The PDK used here is IHP SG13G2 with a modified .lib file: the timing, capacitance and power values were changed, while the .lef, .gds and wire RC files are unchanged. All results below are for the modified .lib, and differ from what the original PDK gives.

## src/rtl/controle_memoria_dados.sv

```systemverilog
// controle_memoria_dados: access controller for the LED-sequence data memory.
// Arbitrates a write requester (sequence generator) and a read requester
// (playback engine) over one address/data/write-enable memory port, with
// round-robin fairness on ties and the one-cycle registered read absorbed.
// Build macro LIMPEZA_EN: after reset, zero-fill every memory address before
// serving any request.
//
// Handshake: a requester raises *_req with its address (and data) stable and
// holds it until its *_ack, which pulses for exactly one cycle. A req seen in
// the ack cycle itself is not a new request; a req still high in the cycle
// after the ack is a new request. A req dropped mid-transaction does not abort
// it: the transaction completes and the ack is still issued.
module controle_memoria_dados #(
  parameter int bits_palavra  = 64,
  parameter int end_registros = 10
) (
  input  logic                     clock,
  input  logic                     reset,
  input  logic                     escr_req,
  input  logic [end_registros-1:0] escr_end,
  input  logic [bits_palavra-1:0]  escr_dado,
  output logic                     escr_ack,
  input  logic                     leit_req,
  input  logic [end_registros-1:0] leit_end,
  output logic                     leit_ack,
  output logic [bits_palavra-1:0]  leit_dado,
  output logic                     mem_hab_escrita,
  output logic [end_registros-1:0] mem_endereco,
  output logic [bits_palavra-1:0]  mem_entrada,
  input  logic [bits_palavra-1:0]  mem_saida,
  output logic                     ocupado
);

  typedef enum logic [2:0] {
    OCIOSO  = 3'd0,
    ESCREVE = 3'd1,
    LE      = 3'd2,
    ESPERA  = 3'd3
`ifdef LIMPEZA_EN
    , LIMPA = 3'd4
`endif
  } estado_t;

`ifdef LIMPEZA_EN
  localparam logic [end_registros-1:0] END_MAX = '1;
`endif

  estado_t                  estado_q, estado_d;
  logic                     ultimo_q, ultimo_d;  // 1: read served last, 0: write
  logic                     escr_ack_q, escr_ack_d;
  logic                     leit_ack_q, leit_ack_d;
  logic [bits_palavra-1:0]  leit_dado_q, leit_dado_d;
  logic                     hab_q, hab_d;
  logic [end_registros-1:0] end_q, end_d;
  logic [bits_palavra-1:0]  entrada_q, entrada_d;
  logic                     ocupado_q, ocupado_d;

  // Read request qualified so the ack cycle does not re-trigger a grant.
  logic leit_req_ef;
  logic conc_escr;
  logic conc_leit;

  // Next-state, arbitration and registered-output decode.
  always_comb begin
    estado_d    = estado_q;
    ultimo_d    = ultimo_q;
    escr_ack_d  = 1'b0;
    leit_ack_d  = 1'b0;
    leit_dado_d = leit_dado_q;
    hab_d       = 1'b0;
    end_d       = end_q;
    entrada_d   = entrada_q;
    leit_req_ef = leit_req & ~leit_ack_q;
    conc_escr   = 1'b0;
    conc_leit   = 1'b0;
    case (estado_q)
      OCIOSO: begin
        conc_escr = escr_req & (~leit_req_ef | ultimo_q);
        conc_leit = leit_req_ef & ~conc_escr;
        if (conc_escr) begin
          estado_d   = ESCREVE;
          ultimo_d   = 1'b0;
          hab_d      = 1'b1;
          end_d      = escr_end;
          entrada_d  = escr_dado;
          escr_ack_d = 1'b1;
        end else if (conc_leit) begin
          estado_d = LE;
          ultimo_d = 1'b1;
          end_d    = leit_end;
        end
      end
      ESCREVE: estado_d = OCIOSO;
      LE:      estado_d = ESPERA;
      ESPERA: begin
        estado_d    = OCIOSO;
        leit_dado_d = mem_saida;
        leit_ack_d  = 1'b1;
      end
`ifdef LIMPEZA_EN
      LIMPA: begin
        // The cycle presenting the last address ends the sweep.
        if (hab_q && (end_q == END_MAX)) begin
          estado_d = OCIOSO;
        end else begin
          hab_d     = 1'b1;
          end_d     = hab_q ? end_q + 1'b1 : '0;
          entrada_d = '0;
        end
      end
`endif
      default: estado_d = OCIOSO;
    endcase
    ocupado_d = (estado_d != OCIOSO);
  end

  // State and output registers; reset aborts any transaction in flight.
  always_ff @(posedge clock or negedge reset) begin
    if (!reset) begin
`ifdef LIMPEZA_EN
      estado_q <= LIMPA;
`else
      estado_q <= OCIOSO;
`endif
      ultimo_q    <= 1'b1;
      escr_ack_q  <= 1'b0;
      leit_ack_q  <= 1'b0;
      leit_dado_q <= '0;
      hab_q       <= 1'b0;
      end_q       <= '0;
      entrada_q   <= '0;
      ocupado_q   <= 1'b0;
    end else begin
      estado_q    <= estado_d;
      ultimo_q    <= ultimo_d;
      escr_ack_q  <= escr_ack_d;
      leit_ack_q  <= leit_ack_d;
      leit_dado_q <= leit_dado_d;
      hab_q       <= hab_d;
      end_q       <= end_d;
      entrada_q   <= entrada_d;
      ocupado_q   <= ocupado_d;
    end
  end

  assign escr_ack        = escr_ack_q;
  assign leit_ack        = leit_ack_q;
  assign leit_dado       = leit_dado_q;
  assign mem_hab_escrita = hab_q;
  assign mem_endereco    = end_q;
  assign mem_entrada     = entrada_q;
  assign ocupado         = ocupado_q;

endmodule
```

## config.mk

```make
export PLATFORM = ihp-sg13g2
export DESIGN_NAME = controle_memoria_dados
export DESIGN_NICKNAME = d
export VERILOG_FILES = /design/src/rtl/controle_memoria_dados.sv
export SDC_FILE = /design/constraint.sdc
export NUM_CORES = 1
export LEC_CHECK = 0
export ABC_AREA = 1
export BUFFER_PORTS_ARGS = -buffer_cell sg13g2_buf_2
export CAP_MARGIN = 15
export CORE_ASPECT_RATIO = 1.5
export CORE_MARGIN = 20
export CORE_UTILIZATION = 48
export DETAILED_ROUTE_END_ITERATION = 8
export LIB_FILES = /design/modified/sg13g2_stdcell_typ_1p20V_25C.lib
export PLACE_DENSITY = 0.94
export SLEW_MARGIN = 20
export SYNTH_ARGS = -nofsm -noshare
export SYNTH_HDL_FRONTEND = slang
export SYNTH_SLANG_ARGS = --single-unit
```

## constraint.sdc

```tcl
create_clock -name clock -period 1 [get_ports clock]
set_input_delay 0.2 -clock clock [delete_from_list [all_inputs] [get_ports clock]]
set_output_delay 0.2 -clock clock [all_outputs]
set_load 0.01 [all_outputs]
```

## ihp-sg13g2_excerpts/config.mk

```make
# From ihp-sg13g2/config.mk (excerpt)
# A value set with ?= is a default, which the design's own settings replace.
export DONT_USE_CELLS += \
sg13g2_lgcp_1 \
sg13g2_sighold \
sg13g2_slgcp_1 \
sg13g2_dfrbp_2
export MIN_ROUTING_LAYER    ?= Metal2
export MAX_ROUTING_LAYER    ?= Metal5
```

## ihp-sg13g2_excerpts/tech.lef

```lef
# From ihp-sg13g2/lef/sg13g2_tech.lef (excerpt)
LAYER Metal2
  TYPE ROUTING ;
  DIRECTION VERTICAL ;
  PITCH 0.48 ;
  WIDTH 0.20 ;
END Metal2
LAYER Metal3
  TYPE ROUTING ;
  DIRECTION HORIZONTAL ;
  PITCH 0.42 ;
  WIDTH 0.20 ;
END Metal3
LAYER Metal4
  TYPE ROUTING ;
  DIRECTION VERTICAL ;
  PITCH 0.48 ;
  WIDTH 0.20 ;
END Metal4
LAYER Metal5
  TYPE ROUTING ;
  DIRECTION HORIZONTAL ;
  PITCH 0.42 ;
  WIDTH 0.20 ;
END Metal5
# From ihp-sg13g2/lef/sg13g2_stdcell.lef (excerpt)
SITE CoreSite
  CLASS CORE ;
  SIZE 0.48 BY 3.78 ;
END CoreSite
```

## ihp-sg13g2_excerpts/setRC.tcl

```tcl
# From ihp-sg13g2/setRC.tcl (excerpt)
# kohm/um and pF/um, for estimates until the routed wires are extracted.
set_layer_rc -layer Metal2 -resistance 2.53519E-03 -capacitance 1.69121E-04
set_layer_rc -layer Metal3 -resistance 1.54329E-03 -capacitance 1.82832E-04
set_layer_rc -layer Metal4 -resistance 6.31424E-04 -capacitance 1.66454E-04
set_layer_rc -layer Metal5 -resistance 6.84051E-04 -capacitance 8.57431E-05
set_wire_rc -signal -resistance 2.07259E-03 -capacitance 1.73072E-04
set_wire_rc -clock -resistance 2.48603E-03 -capacitance 1.44812E-04
```

## ihp-sg13g2_excerpts/modified/cells.lib

```liberty
/* modified .lib: these are not the original PDK's values */
/* Excerpt of the modified library that the flow read. It holds, for a selection of cell families,
   the type with the most instances after synthesis of run 1. It also covers part of the worst setup
   path after layout of run 1. Delay tables are given for some arcs of that path, cut to the rows
   and columns near its slews and loads. Of an arc's conditions, only those that set its delay on
   the path are kept. Further tables are examples, with their first few index points only. Other
   cells, attributes and tables are omitted. */
/* /design/modified/sg13g2_stdcell_typ_1p20V_25C.lib (modified) */
library (sg13g2_stdcell_typ_1p20V_25C) {
  delay_model : table_lookup;
  capacitive_load_unit (1,pf);
  leakage_power_unit : "1pW";
  time_unit : "1ns";
  voltage_unit : "1V";
  input_threshold_pct_fall : 50;
  input_threshold_pct_rise : 50;
  nom_voltage : 1.2;
  output_threshold_pct_fall : 50;
  output_threshold_pct_rise : 50;
  slew_lower_threshold_pct_fall : 20;
  slew_lower_threshold_pct_rise : 20;
  slew_upper_threshold_pct_fall : 80;
  slew_upper_threshold_pct_rise : 80;
  power_lut_template (POWER_7x7ds1) {
    variable_1 : input_transition_time;
    variable_2 : total_output_net_capacitance;
  }
  lu_table_template (TIMING_DELAY_7x7ds1) {
    variable_1 : input_net_transition;
    variable_2 : total_output_net_capacitance;
  }
  power_lut_template (passive_POWER_7x1ds1) {
    variable_1 : input_transition_time;
  }
  cell (sg13g2_a21oi_2) {
    area : 14.5152;
    cell_leakage_power : 277.025;
    pin (Y) {
      direction : "output";
      function : "!((A1*A2)+B1)";
      timing () {
        related_pin : "A1";
        timing_sense : negative_unate;
        timing_type : combinational;
        cell_rise (TIMING_DELAY_7x7ds1) {
          index_1 ("0.0186, 0.0966");
          index_2 ("0.001, 0.0468");
          values ( \
            "0.0409816, 0.171379", \
            "0.064606, 0.202457" \
          );
        }
      }
    }
    pin (A1) {
      direction : "input";
      capacitance : 0.00610369;
      rise_capacitance : 0.00604602;
      fall_capacitance : 0.00616136;
    }
    pin (A2) {
      direction : "input";
      capacitance : 0.00638429;
      rise_capacitance : 0.00647993;
      fall_capacitance : 0.00628866;
    }
    pin (B1) {
      direction : "input";
      capacitance : 0.00592212;
      rise_capacitance : 0.00607073;
      fall_capacitance : 0.00577349;
    }
  }
  cell (sg13g2_and2_1) {
    area : 9.072;
    cell_leakage_power : 240.818;
    pin (X) {
      direction : "output";
      function : "(A*B)";
      timing () {
        related_pin : "B";
        timing_sense : positive_unate;
        timing_type : combinational;
        cell_rise (TIMING_DELAY_7x7ds1) {
          index_1 ("0.0186, 0.0966, 0.174");
          index_2 ("0.0234, 0.039");
          values ( \
            "0.120148, 0.157635", \
            "0.147416, 0.184952", \
            "0.166573, 0.204158" \
          );
        }
      }
    }
    pin (A) {
      direction : "input";
      capacitance : 0.00190692;
      rise_capacitance : 0.00190828;
      fall_capacitance : 0.00190556;
    }
    pin (B) {
      direction : "input";
      capacitance : 0.00190209;
      rise_capacitance : 0.00194212;
      fall_capacitance : 0.00186206;
    }
  }
  cell (sg13g2_buf_1) {
    area : 7.2576;
    pin (X) {
      direction : "output";
      function : "A";
      timing () {
        related_pin : "A";
        timing_sense : positive_unate;
        timing_type : combinational;
        cell_rise (TIMING_DELAY_7x7ds1) {
          index_1 ("0.0186, 0.0966");
          index_2 ("0.001, 0.0234, 0.039");
          values ( \
            "0.0492039, 0.114162, 0.157302", \
            "0.0821446, 0.147736, 0.190946" \
          );
        }
      }
    }
    pin (A) {
      direction : "input";
      capacitance : 0.00187861;
      rise_capacitance : 0.00190297;
      fall_capacitance : 0.00185426;
    }
  }
  cell (sg13g2_buf_8) {
    area : 23.5872;
    cell_leakage_power : 1004.4;
    pin (X) {
      direction : "output";
      function : "A";
    }
    pin (A) {
      direction : "input";
      capacitance : 0.0071096;
      rise_capacitance : 0.00722835;
      fall_capacitance : 0.00699086;
    }
  }
  cell (sg13g2_dfrbpq_1) {
    area : 48.9888;
    cell_leakage_power : 576.883;
    pin (Q) {
      direction : "output";
      function : "IQ";
      timing () {
        related_pin : "CLK";
        timing_sense : non_unate;
        timing_type : rising_edge;
        cell_rise (TIMING_DELAY_7x7ds1) {
          index_1 ("0.0186, 0.0966");
          index_2 ("0.001, 0.0234, 0.039");
          values ( \
            "0.137555, 0.194969, 0.233087", \
            "0.170617, 0.228538, 0.266758" \
          );
        }
      }
    }
    pin (CLK) {
      direction : "input";
      capacitance : 0.00213265;
      rise_capacitance : 0.0022864;
      fall_capacitance : 0.00195328;
      internal_power () {
        rise_power (passive_POWER_7x1ds1) {
          index_1 ("0.0186, 0.0966, 0.174");
          values ( \
            "0.0101631, 0.00980766, 0.00983195" \
          );
        }
      }
    }
    pin (D) {
      direction : "input";
      capacitance : 0.00109311;
      rise_capacitance : 0.00108534;
      fall_capacitance : 0.00110088;
    }
    pin (RESET_B) {
      direction : "input";
      capacitance : 0.00391673;
      rise_capacitance : 0.00392437;
      fall_capacitance : 0.00391035;
    }
    ff (IQ,IQN) {
      clear : "RESET_B'";
      clocked_on : "CLK";
      next_state : "D";
    }
  }
  cell (sg13g2_inv_1) {
    area : 5.4432;
    cell_leakage_power : 74.3438;
    pin (Y) {
      direction : "output";
      function : "!(A)";
      timing () {
        related_pin : "A";
        timing_sense : negative_unate;
        timing_type : combinational;
        cell_rise (TIMING_DELAY_7x7ds1) {
          index_1 ("0.0186, 0.0966");
          index_2 ("0.001, 0.0234");
          values ( \
            "0.0238551, 0.0984804", \
            "0.0462067, 0.14776" \
          );
        }
      }
    }
    pin (A) {
      direction : "input";
      capacitance : 0.00249468;
      rise_capacitance : 0.0025397;
      fall_capacitance : 0.00244967;
    }
  }
  cell (sg13g2_mux2_1) {
    area : 18.144;
    cell_leakage_power : 359.655;
    pin (X) {
      direction : "output";
      function : "(!S*A0)+(S*A1)";
      timing () {
        related_pin : "S";
        timing_sense : negative_unate;
        timing_type : combinational;
        when : "(A0 * !A1)";
        cell_fall (TIMING_DELAY_7x7ds1) {
          index_1 ("0.0966, 0.174");
          index_2 ("0.001, 0.0234");
          values ( \
            "0.180592, 0.249897", \
            "0.202929, 0.272111" \
          );
        }
      }
      internal_power () {
        related_pin : "S";
        rise_power (POWER_7x7ds1) {
          index_1 ("0.0186, 0.0966, 0.174");
          index_2 ("0.001, 0.0234, 0.039");
          values ( \
            "0.0058999, 0.00614729, 0.00616517", \
            "0.00584053, 0.00607537, 0.00611333", \
            "0.00582025, 0.00600907, 0.00604911" \
          );
        }
      }
    }
    pin (A0) {
      direction : "input";
      capacitance : 0.00266933;
      rise_capacitance : 0.00271009;
      fall_capacitance : 0.00262856;
    }
    pin (A1) {
      direction : "input";
      capacitance : 0.00276923;
      rise_capacitance : 0.00280982;
      fall_capacitance : 0.00272863;
    }
    pin (S) {
      direction : "input";
      capacitance : 0.0048483;
      rise_capacitance : 0.00489273;
      fall_capacitance : 0.00480387;
    }
  }
  cell (sg13g2_nand2_1) {
    area : 7.2576;
    cell_leakage_power : 108.869;
    pin (Y) {
      direction : "output";
      function : "!(A*B)";
      timing () {
        related_pin : "A";
        timing_sense : negative_unate;
        timing_type : combinational;
        cell_rise (TIMING_DELAY_7x7ds1) {
          index_1 ("0.0186, 0.0966");
          index_2 ("0.001, 0.0234, 0.039");
          values ( \
            "0.0229452, 0.0877289, 0.131397", \
            "0.0441427, 0.130808, 0.176034" \
          );
        }
      }
      internal_power () {
        related_pin : "B";
        rise_power (POWER_7x7ds1) {
          index_1 ("0.0186, 0.0966");
          index_2 ("0.001, 0.0234");
          values ( \
            "0.00164961, 0.00177438", \
            "0.0015206, 0.00165926" \
          );
        }
      }
    }
    pin (A) {
      direction : "input";
      capacitance : 0.0024819;
      rise_capacitance : 0.00251777;
      fall_capacitance : 0.00244603;
    }
    pin (B) {
      direction : "input";
      capacitance : 0.00256118;
      rise_capacitance : 0.00266259;
      fall_capacitance : 0.00245977;
    }
  }
  cell (sg13g2_nor2_2) {
    area : 10.8864;
    cell_leakage_power : 205.668;
    pin (Y) {
      direction : "output";
      function : "!(A+B)";
      timing () {
        related_pin : "A";
        timing_sense : negative_unate;
        timing_type : combinational;
        cell_rise (TIMING_DELAY_7x7ds1) {
          index_1 ("0.0186, 0.0966");
          index_2 ("0.001, 0.0234, 0.039");
          values ( \
            "0.0429401, 0.115761, 0.1652", \
            "0.0683736, 0.149219, 0.199526" \
          );
        }
      }
    }
    pin (A) {
      direction : "input";
      capacitance : 0.00481676;
      rise_capacitance : 0.00477881;
      fall_capacitance : 0.0048547;
    }
    pin (B) {
      direction : "input";
      capacitance : 0.00465159;
      rise_capacitance : 0.00477343;
      fall_capacitance : 0.00452973;
    }
  }
  cell (sg13g2_o21ai_1) {
    area : 9.072;
    cell_leakage_power : 169.698;
    pin (Y) {
      direction : "output";
      function : "!((A1+A2)*B1)";
      timing () {
        related_pin : "A1";
        timing_sense : negative_unate;
        timing_type : combinational;
        cell_rise (TIMING_DELAY_7x7ds1) {
          index_1 ("0.0186, 0.0966, 0.174");
          index_2 ("0.001, 0.0234, 0.039");
          values ( \
            "0.05481, 0.183374, 0.271407", \
            "0.0781856, 0.209946, 0.298211", \
            "0.0933849, 0.232687, 0.321275" \
          );
        }
      }
    }
    pin (A1) {
      direction : "input";
      capacitance : 0.00269724;
      rise_capacitance : 0.00277134;
      fall_capacitance : 0.00262314;
    }
    pin (A2) {
      direction : "input";
      capacitance : 0.00267248;
      rise_capacitance : 0.00282203;
      fall_capacitance : 0.00252293;
    }
    pin (B1) {
      direction : "input";
      capacitance : 0.0025677;
      rise_capacitance : 0.0026397;
      fall_capacitance : 0.00249571;
    }
  }
}
```

Results with the modified .lib:
Yosys cells after proc, flatten, opt, wreduce, memory -nomap -nowiden
Cells that the tools add are included.
Word-level totals
  bits in registers: 145
  latch bits: 0
  memory bits (writable): 0
  memory bits (read-only): 0
  input bits: 152
  output and inout port bits: 142
  word-level logic and storage cells: 32
  memories kept: 0
Cells by class
  $add $sub $neg: 0
  multiply operators: 0
  divide/modulo/power cells: 0
  $lt $le $gt $ge: 0
  eq/ne operators: 2
  shift-type cells: 0
  mux-type cells: 10
  bitwise logic cells: 7
  reductions and logical operators: 5
Operators with widths (count)
  2-to-1 mux 10 bit: 2
  == test 3 x 2 -> 1 bit, second input constant: 2
  2-to-1 mux 3 bit: 2
  case mux 3 bit (2 select lines): 1
  2-to-1 mux 1 bit: 5
  AND reduction 2 bit: 2
  AND 1 bit: 3
  logical NOT 3 bit: 1
  NOT 1 bit: 3
  nonzero test 3 bit: 1
  nonzero test 2 bit: 1
  OR 1 bit: 1

Logic depth before layout (Yosys ltp)
Gate-level depths: netlist of run 1.
  depth in word-level cells: 11
  gate-level depth with buffers: 8

Worst setup path after synthesis of run 1
OpenSTA, ideal clock, no wires.
  path type: register -> register
  start: register estado_q[0]
  end: register leit_dado_q[0], in the netlist leit_dado[0]
  setup time: 0.107 ns
  data arrival time: 0.665 ns
  data required time: 0.893 ns
  setup slack: 0.228 ns
  cell stages (with the launch flop): 6
  path buffers: 3
  period minus slack after synthesis: 0.772 ns
  cells stage by stage: dfrbpq_1 and2_1 buf_1 buf_8 buf_4 mux2_1
On the way
  word-level cells in the longest chain between the ends: 1
Ends and longest elaborated chain
  start, declared: line 48  | estado_t estado_q, estado_d;
  start signal, assigned: line 134  | estado_q <= estado_d;
  == test 3 x 2 -> 1 bit: line 76  | case (estado_q)
  end signal, assigned: line 138  | leit_dado_q <= leit_dado_d;
  end, declared: line 52  | logic [bits_palavra-1:0] leit_dado_q, leit_dado_d;
Every way passes these cells.
A chain may end at the register's enable or synchronous reset.

Final worst setup path of run 1
  start: register estado_q[0]
  end: register leit_dado_q[21], in the netlist leit_dado[21]
The elaborated chain is that of the path after synthesis.

Use of the excerpt's cells after synthesis of run 1
Instances and area
  dfrbpq_1: count 144, total area 7054.4 um2
  nand2_1: count 98, total area 711.2 um2
  inv_1: count 91, total area 495.3 um2
  o21ai_1: count 65, total area 589.7 um2
  mux2_1: count 64, total area 1161.2 um2
  buf_8: count 9, total area 212.3 um2
  buf_1: count 4, total area 29.0 um2
  a21oi_2: count 1, total area 14.5 um2
  nor2_2: count 1, total area 10.9 um2
  and2_1: count 1, total area 9.1 um2
  types not in the excerpt (7): count 41, total area 446.3 um2
  total: count 519, total area 10734.0 um2

Worst setup path after layout of run 1, arc by arc
Loads are pin plus wire capacitance. Wire resistance can move a delay away from a plain table lookup.
Start of the path
  path type: register -> register
  clock arrival at the launching flip-flop: 0.3226 ns
Arc by arc
  dfrbpq_1: pins CLK -> Q, transitions rise -> rise, wire delay to the input 0.0000 ns, slew at the input 0.0217 ns, output load 0.0111 pF, arc delay 0.1647 ns
  and2_1: pins B -> X, transitions rise -> rise, wire delay to the input 0.0000 ns, slew at the input 0.0477 ns, output load 0.0275 pF, arc delay 0.1400 ns
  buf_2: pins A -> X, transitions rise -> rise, wire delay to the input 0.0004 ns, slew at the input 0.1027 ns, output load 0.0269 pF, arc delay 0.1341 ns
  buf_1: pins A -> X, transitions rise -> rise, wire delay to the input 0.0002 ns, slew at the input 0.0652 ns, output load 0.0345 pF, arc delay 0.1649 ns
  mux2_1: pins S -> X, transitions rise -> fall, wire delay to the input 0.0003 ns, slew at the input 0.1447 ns, output load 0.0132 pF, arc delay 0.2320 ns
At the end point
  data arrival time: 1.1595 ns
  data required time: 1.2151 ns
  setup slack: 0.0555 ns

Results with the modified .lib:
==> flow_summary.ini, run 1 <==
[sta]
max_clock_freq_mhz = 1060
timing.final.crit_period_ns = 0.944
hold_viol = 0
finalSetupViolations = 0
rsz0062_at_grt = yes
max-slew-margin-rel_pct = 89.5
clock_skew_ns = 0.00707
drv_slew = 0
worstMarginPinSlew_ns = 0.264
fin_crit_sh_pct = 94.4
hold_ws_ns = 0.0283
drv_fanout = 1

[clocking]
cts_resized = 4
cts_tree = done
clockBufferDepth = 3
path_clk_slew_ns = 0.02
insertion_delay_ns = 0.33
htreeDepth = 5
cts_setup_buffers = 0
clkSinkCount = 144
cts_buffers = 49
clockRootBuffer = buf_8
hold_buffers = 0

[routing]
drt_pre_antenna_iters = 4
vias = 5163
wl_per_cell_um = 30.6
wl_mm = 28.6
drt_iter0_drc = 251
drtAntennaViolNets = 0
route.detailed.drc = 0
avgViaCountPerCell = 5.51

[layout]
drive_gt1_share_pct = 42.4
mostFrequentLayoutCell = buf_2
multi_input_area_sq_um = 2730
finalCoreUtilization_pct = 70.7
antenna_cells = 0
fin_nets = 1075
fillCellCount = 883
area_growth_pct = 42.7
final_cell_mix = 339 x buf_2, 144 x dfrbpq_1, 98 x nand2_1, 91 x inv_1, 65 x o21ai_1
regArea_sq_um = 7050

[synthesis]
netlist.area_leader.share_pct = 65.7
ys_warn_count = 1
synth_compound_area_share_pct = 5.63
yosys-top-cells-area = dfrbpq_1 66%, mux2_1 11%, nand2_1 6.6%
synth_seq_cells = 144
synth_xor_area_share_pct = 0
synthCells = 519
synth_cell_types = 17
synth_fp_nets = 671
synth_comb_area_leader = multiplexers
synthSimpleGateAreaFrac_pct = 8.94
yosysTopAreaCell = dfrbpq_1
syn_avg_cell_area_sq_um = 20.7
netlist_area_sq_um = 10700
yosysSeqAreaShare_pct = 65.7
synthMuxAreaShare_pct = 10.8

[worst_hold_path]
min_path_type = in -> reg
whs_path_depth = 3

[floorplanning]
core_area_sq_um = 21700
rows = 47
die_h_um = 223
initial_utilization_pct = 49.6
io_pins = 294
fp.dieW_um = 162
die_area_sq_um = 36200
nWellTaps = 0

[placed_design]
hpwl_mm = 22.0
io_buffers = 293
gp_congestion = 0.630

[power]
pwr-share-seq_pct = 55.5
swShare_pct = 27.4
p_per_area_nw_per_um2 = 1370
leakage_nw = 605
internal_power_mw = 15.2
pwr-share-comb_pct = 23.9
peakVddDrop_uv = 22800
power_switching_mw = 5.76
finalPower_mw = 21.0
p_clk_share_pct = 20.6

[grt]
grt_pass1_wl_mm = 41.3
track_usage_pct = 10.5
grt_pass1_vias = 5193
antenna_found_initial = 0
grt_max_degree = 17
grt-ovfl-total = 0

[critical_path]
startpoint_type = register
path_max_fanout = 6
crit_arrival_ns = 1.16
cp-end-kind = register
crit_type = reg -> reg
reg2regPathDepth = 4
critPathRequiredTime_ns = 1.22

[flow_run]
cap_violations = 0

[outcome]
outcome = finished with violations
violations = max-fanout violations
per-stage QoR:
stage	cell area (sq um)	instances	TNS, ns	worst slack, ns
2_1_floorplan	10700	519	0	0.228
3_3_place_gp	13600	872	-0.374	-0.0407
3_5_place_dp	13600	872	-3.10	-0.131
4_1_cts	15300	937	0	0.0216
5_1_grt	15300	937	-0.0754	-0.0349
6_report	15300	937	0	0.0555
final timing paths:
path / start / endpoint / slack (ns)
hold / removal: escr_dado[41] / mem_entrada[41]$_DFFE_PN0P_ / 0.03
max in group asynchronous: reset / leit_dado[42]$_DFFE_PN0P_ / 0.41
min in group asynchronous: reset / mem_entrada[43]$_DFFE_PN0P_ / 0.22
hold reg to reg: mem_entrada[30]$_DFFE_PN0P_ / mem_entrada[30]$_DFFE_PN0P_ / 0.24
setup / recovery: estado_q[0]$_DFF_PN0_ / leit_dado[21]$_DFFE_PN0P_ / 0.06
setup reg to reg: estado_q[0]$_DFF_PN0_ / leit_dado[21]$_DFFE_PN0P_ / 0.06
state kept, by name, summed over array words and instances, names as in the netlist:
signal	cells
leit_dado	64
mem_entrada	64
mem_endereco	10
estado_q	2
leit_ack	1
mem_hab_escrita	1
ocupado	1
ultimo_q	1
routing by layer:
layer / global-route usage [%] / vias to the layer above / wire length [um]
Metal2: 27.4 / 2454 / 15300
Metal5: 0 / - / 3
Metal4: 0.0896 / 2 / 754
Metal3: 16.1 / 128 / 12600
Metal1: - / 2579 / -
cell usage after synthesis:
| master | number |
|---|---|
| nand2_1 | 98 |
| dfrbpq_1 | 144 |
| inv_2 | 1 |
| a21oi_2 | 1 |
| buf_2 | 7 |
| o21ai_1 | 65 |
| buf_8 | 9 |
| buf_4 | 7 |
| inv_1 | 91 |
| mux2_1 | 64 |
| nand2_2 | 1 |
| nand2b_1 | 1 |
| and2_1 | 1 |
| nor2_2 | 1 |
| nand3_1 | 23 |
| buf_16 | 1 |
| buf_1 | 4 |
layout make-up:
type | count | share of cell area, %
Clock buffer | 65 | 10.8
Sequential cell | 144 | 46.0
Multi-Input combinational cell | 255 | 17.8
Inverter | 92 | 3.28
Timing Repair Buffer | 381 | 22.1
worst max-delay path, stage by stage (launching register included):
cell and delay, ns:
dfrbpq_1 0.16, and2_1 0.14, buf_2 0.13, buf_1 0.16, mux2_1 0.23
power groups by stage:
stage	combinational, mW	sequential (mW)	clock (mW)
after floorplan	1.95	12.1	0
after global placement	4.66	11.6	0
after detailed placement	4.86	11.6	0
after CTS	5.00	11.7	4.36
after global routing	5.55	11.9	4.65
final	5.02	11.7	4.32
kinds of logic (layout without fill, tap and decap cells):
| kind of cell | count (synthesis) | count (layout) |
|---|---|---|
| AND/OR/NAND/NOR | 125 | 125 |
| multiplexers | 64 | 64 |
| buffers and inverters | 120 | 538 |
| flip-flops | 144 | 144 |
| AO/OA/AOI/OAI | 66 | 66 |
No activity file was read; power rests on OpenSTA's default activity.
==> run 2, diff against run 1 <==
--- a/config.mk
+++ b/config.mk
@@ -5,7 +5,7 @@
 export SDC_FILE = /design/constraint.sdc
 export NUM_CORES = 1
 export LEC_CHECK = 0
-export ABC_AREA = 1
+export ABC_AREA = 0
 export BUFFER_PORTS_ARGS = -buffer_cell sg13g2_buf_2
 export CAP_MARGIN = 15
 export CORE_ASPECT_RATIO = 1.5
==> constraint.sdc (replaced) <==
create_clock -name clock -period 0.9 [get_ports clock]
set_input_delay 0.18 -clock clock [delete_from_list [all_inputs] [get_ports clock]]
set_output_delay 0.18 -clock clock [all_outputs]
set_load 0.01 [all_outputs]
Results with the modified .lib:
==> run 2 against run 1 <==
Effect of this change: the run ends with max-fanout violations, negative setup slack unresolved; routed wire length up 2.7%; critical path depth rose by 2; area after synthesis is 1.8% lower; critical endpoint is now mem_entrada[49]$_DFFE_PN0P_.
==> flow_summary.ini, run 2 <==
[synthesis]
yosysSeqAreaShare_pct = 66.9
yosys-top-cells-area = dfrbpq_1 67%, mux2_1 22%, buf_16 2.2%
synth_cell_types = 21
netlist_area_sq_um = 10500
synth.top_cells.by_count = 144 x dfrbpq_1, 128 x mux2_1, 24 x inv_1
synth_fp_nets = 531
yosysTopAreaCell = dfrbpq_1
synthFlopType = dfrbpq_1
syn_avg_cell_area_sq_um = 27.8
synth_seq_cells = 144
netlist.area_leader.share_pct = 66.9
ys_warn_count = 1
yosysMostFrequentCell = dfrbpq_1
synthCells = 379

[layout]
drive_gt1_share_pct = 51.0
fillCellCount = 738
area_growth_pct = 50.7
fin_nets = 950
mostFrequentLayoutCell = buf_2
antenna_cells = 0
finalCoreUtilization_pct = 74.2
final_cell_mix = 332 x buf_2, 143 x dfrbpq_1, 128 x mux2_1, 49 x buf_1, 48 x buf_8

[critical_path]
startpoint_type = register
path_max_fanout = 7
critPathRequiredTime_ns = 1.12
cp-end-kind = register
r2r_start = leit_ack$_DFF_PN0_
crit_arrival_ns = 1.17
reg2reg_slack_ns = -0.06
reg2regPathDepth = 6
crit_type = reg -> reg
cp-startpoint = leit_ack$_DFF_PN0_
worstSetupEndpoint = mem_entrada[49]$_DFFE_PN0P_
r2r_end = mem_entrada[49]$_DFFE_PN0P_

[power]
p_per_area_nw_per_um2 = 1540
peakVddDrop_uv = 16800
leakage_nw = 602

[sta]
fin_crit_sh_pct = 106
timing.final.crit_period_ns = 0.957
worstMarginPinSlew_ns = 0.206
drv_fanout = 1
max_clock_freq_mhz = 1050
drv_slew = 0
finalSetupViolations = 36
clock_skew_ns = 0.00492
hold_ws_ns = 0.0363
max-slew-margin-rel_pct = 91.8
fin_ws_ns = -0.0566
rsz0062_at_grt = yes
hold_viol = 0

[clocking]
clockRootBuffer = buf_8
htreeDepth = 5
cts_tree = done
clockBufferDepth = 3
hold_buffers = 0
insertion_delay_ns = 0.33
clkSinkCount = 144
path_clk_slew_ns = 0.02
cts_buffers = 49

[grt]
grt_pass1_vias = 5012
antenna_found_initial = 0
track_usage_pct = 10.9
grt_pass1_wl_mm = 42.3
grt-ovfl-total = 0
grt_max_degree = 17

[floorplanning]
die_h_um = 221
core_area_sq_um = 21400
fp.dieW_um = 161
initial_utilization_pct = 49.2
rows = 47
nWellTaps = 0
io_pins = 294
die_area_sq_um = 35700

[flow_run]
cap_violations = 0

[routing]
drt_pre_antenna_iters = 4
wl_mm = 29.4
avgViaCountPerCell = 5.85
routed-wl-metal4_mm = 1.16
route.detailed.drc = 0
drt_iter0_drc = 241
vias = 4750
wirelength_metal2_mm = 16.0
wl_per_cell_um = 36.2
wl_metal3_mm = 12.3
drtAntennaViolNets = 0

[outcome]
outcome = finished with violations
violations = max-fanout violations, negative setup slack

[placed_design]
pre_cts_slack_ns = -0.225
gp_congestion = 0.655
io_buffers = 293
hpwl_mm = 22.4

[worst_hold_path]
min_path_type = in -> reg
==> run 2: changes by cell type in the layout (fill, tap and decap cells not counted), sizes merged, moves of 2 or more <==
cell,before,now
nand2,99,1
inv,92,24
mux2,64,128
o21ai,65,3
nand3,23,1
buf,446,460
a21o,0,10
a221oi,0,10
a22oi,0,10
and2,1,11
a21oi,1,3
==> run 2: power by group <==
part           switching [mW]  internal, mW  total (mW)
logic                    3.47          2.92        6.39
clock network            1.96          2.85        4.80
registers                1.19          12.1        13.3
total                    6.62          17.8        24.4
==> run 2: through the flow <==
stage	TNS [ns]	total power, mW	cell area, sq um	cells
after floorplan	0	15.9	10500	379
after global placement	-7.57	18.5	13500	738
after detailed placement	-12.12	18.9	13500	738
after CTS	-1.70	24.3	15700	808
after global routing	-4.25	25.6	15900	812
final	-1.47	24.4	15900	812
==> run 2: per-layer routing <==
| layer | global-route usage (%) | vias up | share of wire (%) |
|---|---|---|---|
| Metal1 | - | 2310 | - |
| Metal2 | 28.9 | 2290 | 54 |
| Metal3 | 15.7 | 150 | 42 |
| Metal4 | 0.759 | 0 | 3.9 |
| Metal5 | 0 | - | 0 |
==> run 2: cells by family (layout without fill, tap and decap cells) <==
family          count (synthesis)  after routing  share of synthesized area, %
compound gates                 36             36                          4.13
buf+inv                        51            484                          5.18
flops                         144            144                          66.9
mux                           128            128                          22.0
simple gates                   20             20                          1.70
==> run 2: critical path, cell delays in order, from the launching register on <==
cell	delay (ns)
dfrbpq_1	0.16
nand3b_1	0.09
nand3_1	0.16
buf_8	0.14
buf_16	0.08
buf_16	0.07
mux2_1	0.14
==> run 2: worst min path at each step <==
| stage | slack, ns | startpoint | endpoint | depth (start not counted) |
|---|---|---|---|---|
| 3_3_place_gp | 0.26 | mem_endereco[5]$_DFFE_PN0P_ | mem_endereco[5]$_DFFE_PN0P_ | 2 |
| 5_1_grt | 0.01 | mem_saida[7] | leit_dado[7]$_DFFE_PN0P_ | 2 |
| 3_5_place_dp | 0.26 | mem_endereco[5]$_DFFE_PN0P_ | mem_endereco[5]$_DFFE_PN0P_ | 2 |
| 2_1_floorplan | 0.23 | estado_q[0]$_DFF_PN0_ | estado_q[0]$_DFF_PN0_ | 1 |
| 4_1_cts | 0.01 | mem_saida[14] | leit_dado[14]$_DFFE_PN0P_ | 2 |
| 6_report | 0.04 | mem_saida[42] | leit_dado[42]$_DFFE_PN0P_ | 2 |
==> run 2: cell type report <==
type / instances / area [sq um] / share of cell area [%]
clock buffer: 65 / 1650 / 10.4
inverter: 24 / 131 / 0.823
multi-input combinational: 184 / 2940 / 18.5
sequential: 144 / 7060 / 44.4
timing repair buffer: 395 / 4100 / 25.8
==> run 2: what timing repair did <==
item / CTS / global route
setup endpoints to repair: 84 / 126
gates cloned: 0 / 0
setup buffers: 5 / 4
pin swaps: 8 / 9
gates resized for setup: 57 / 14
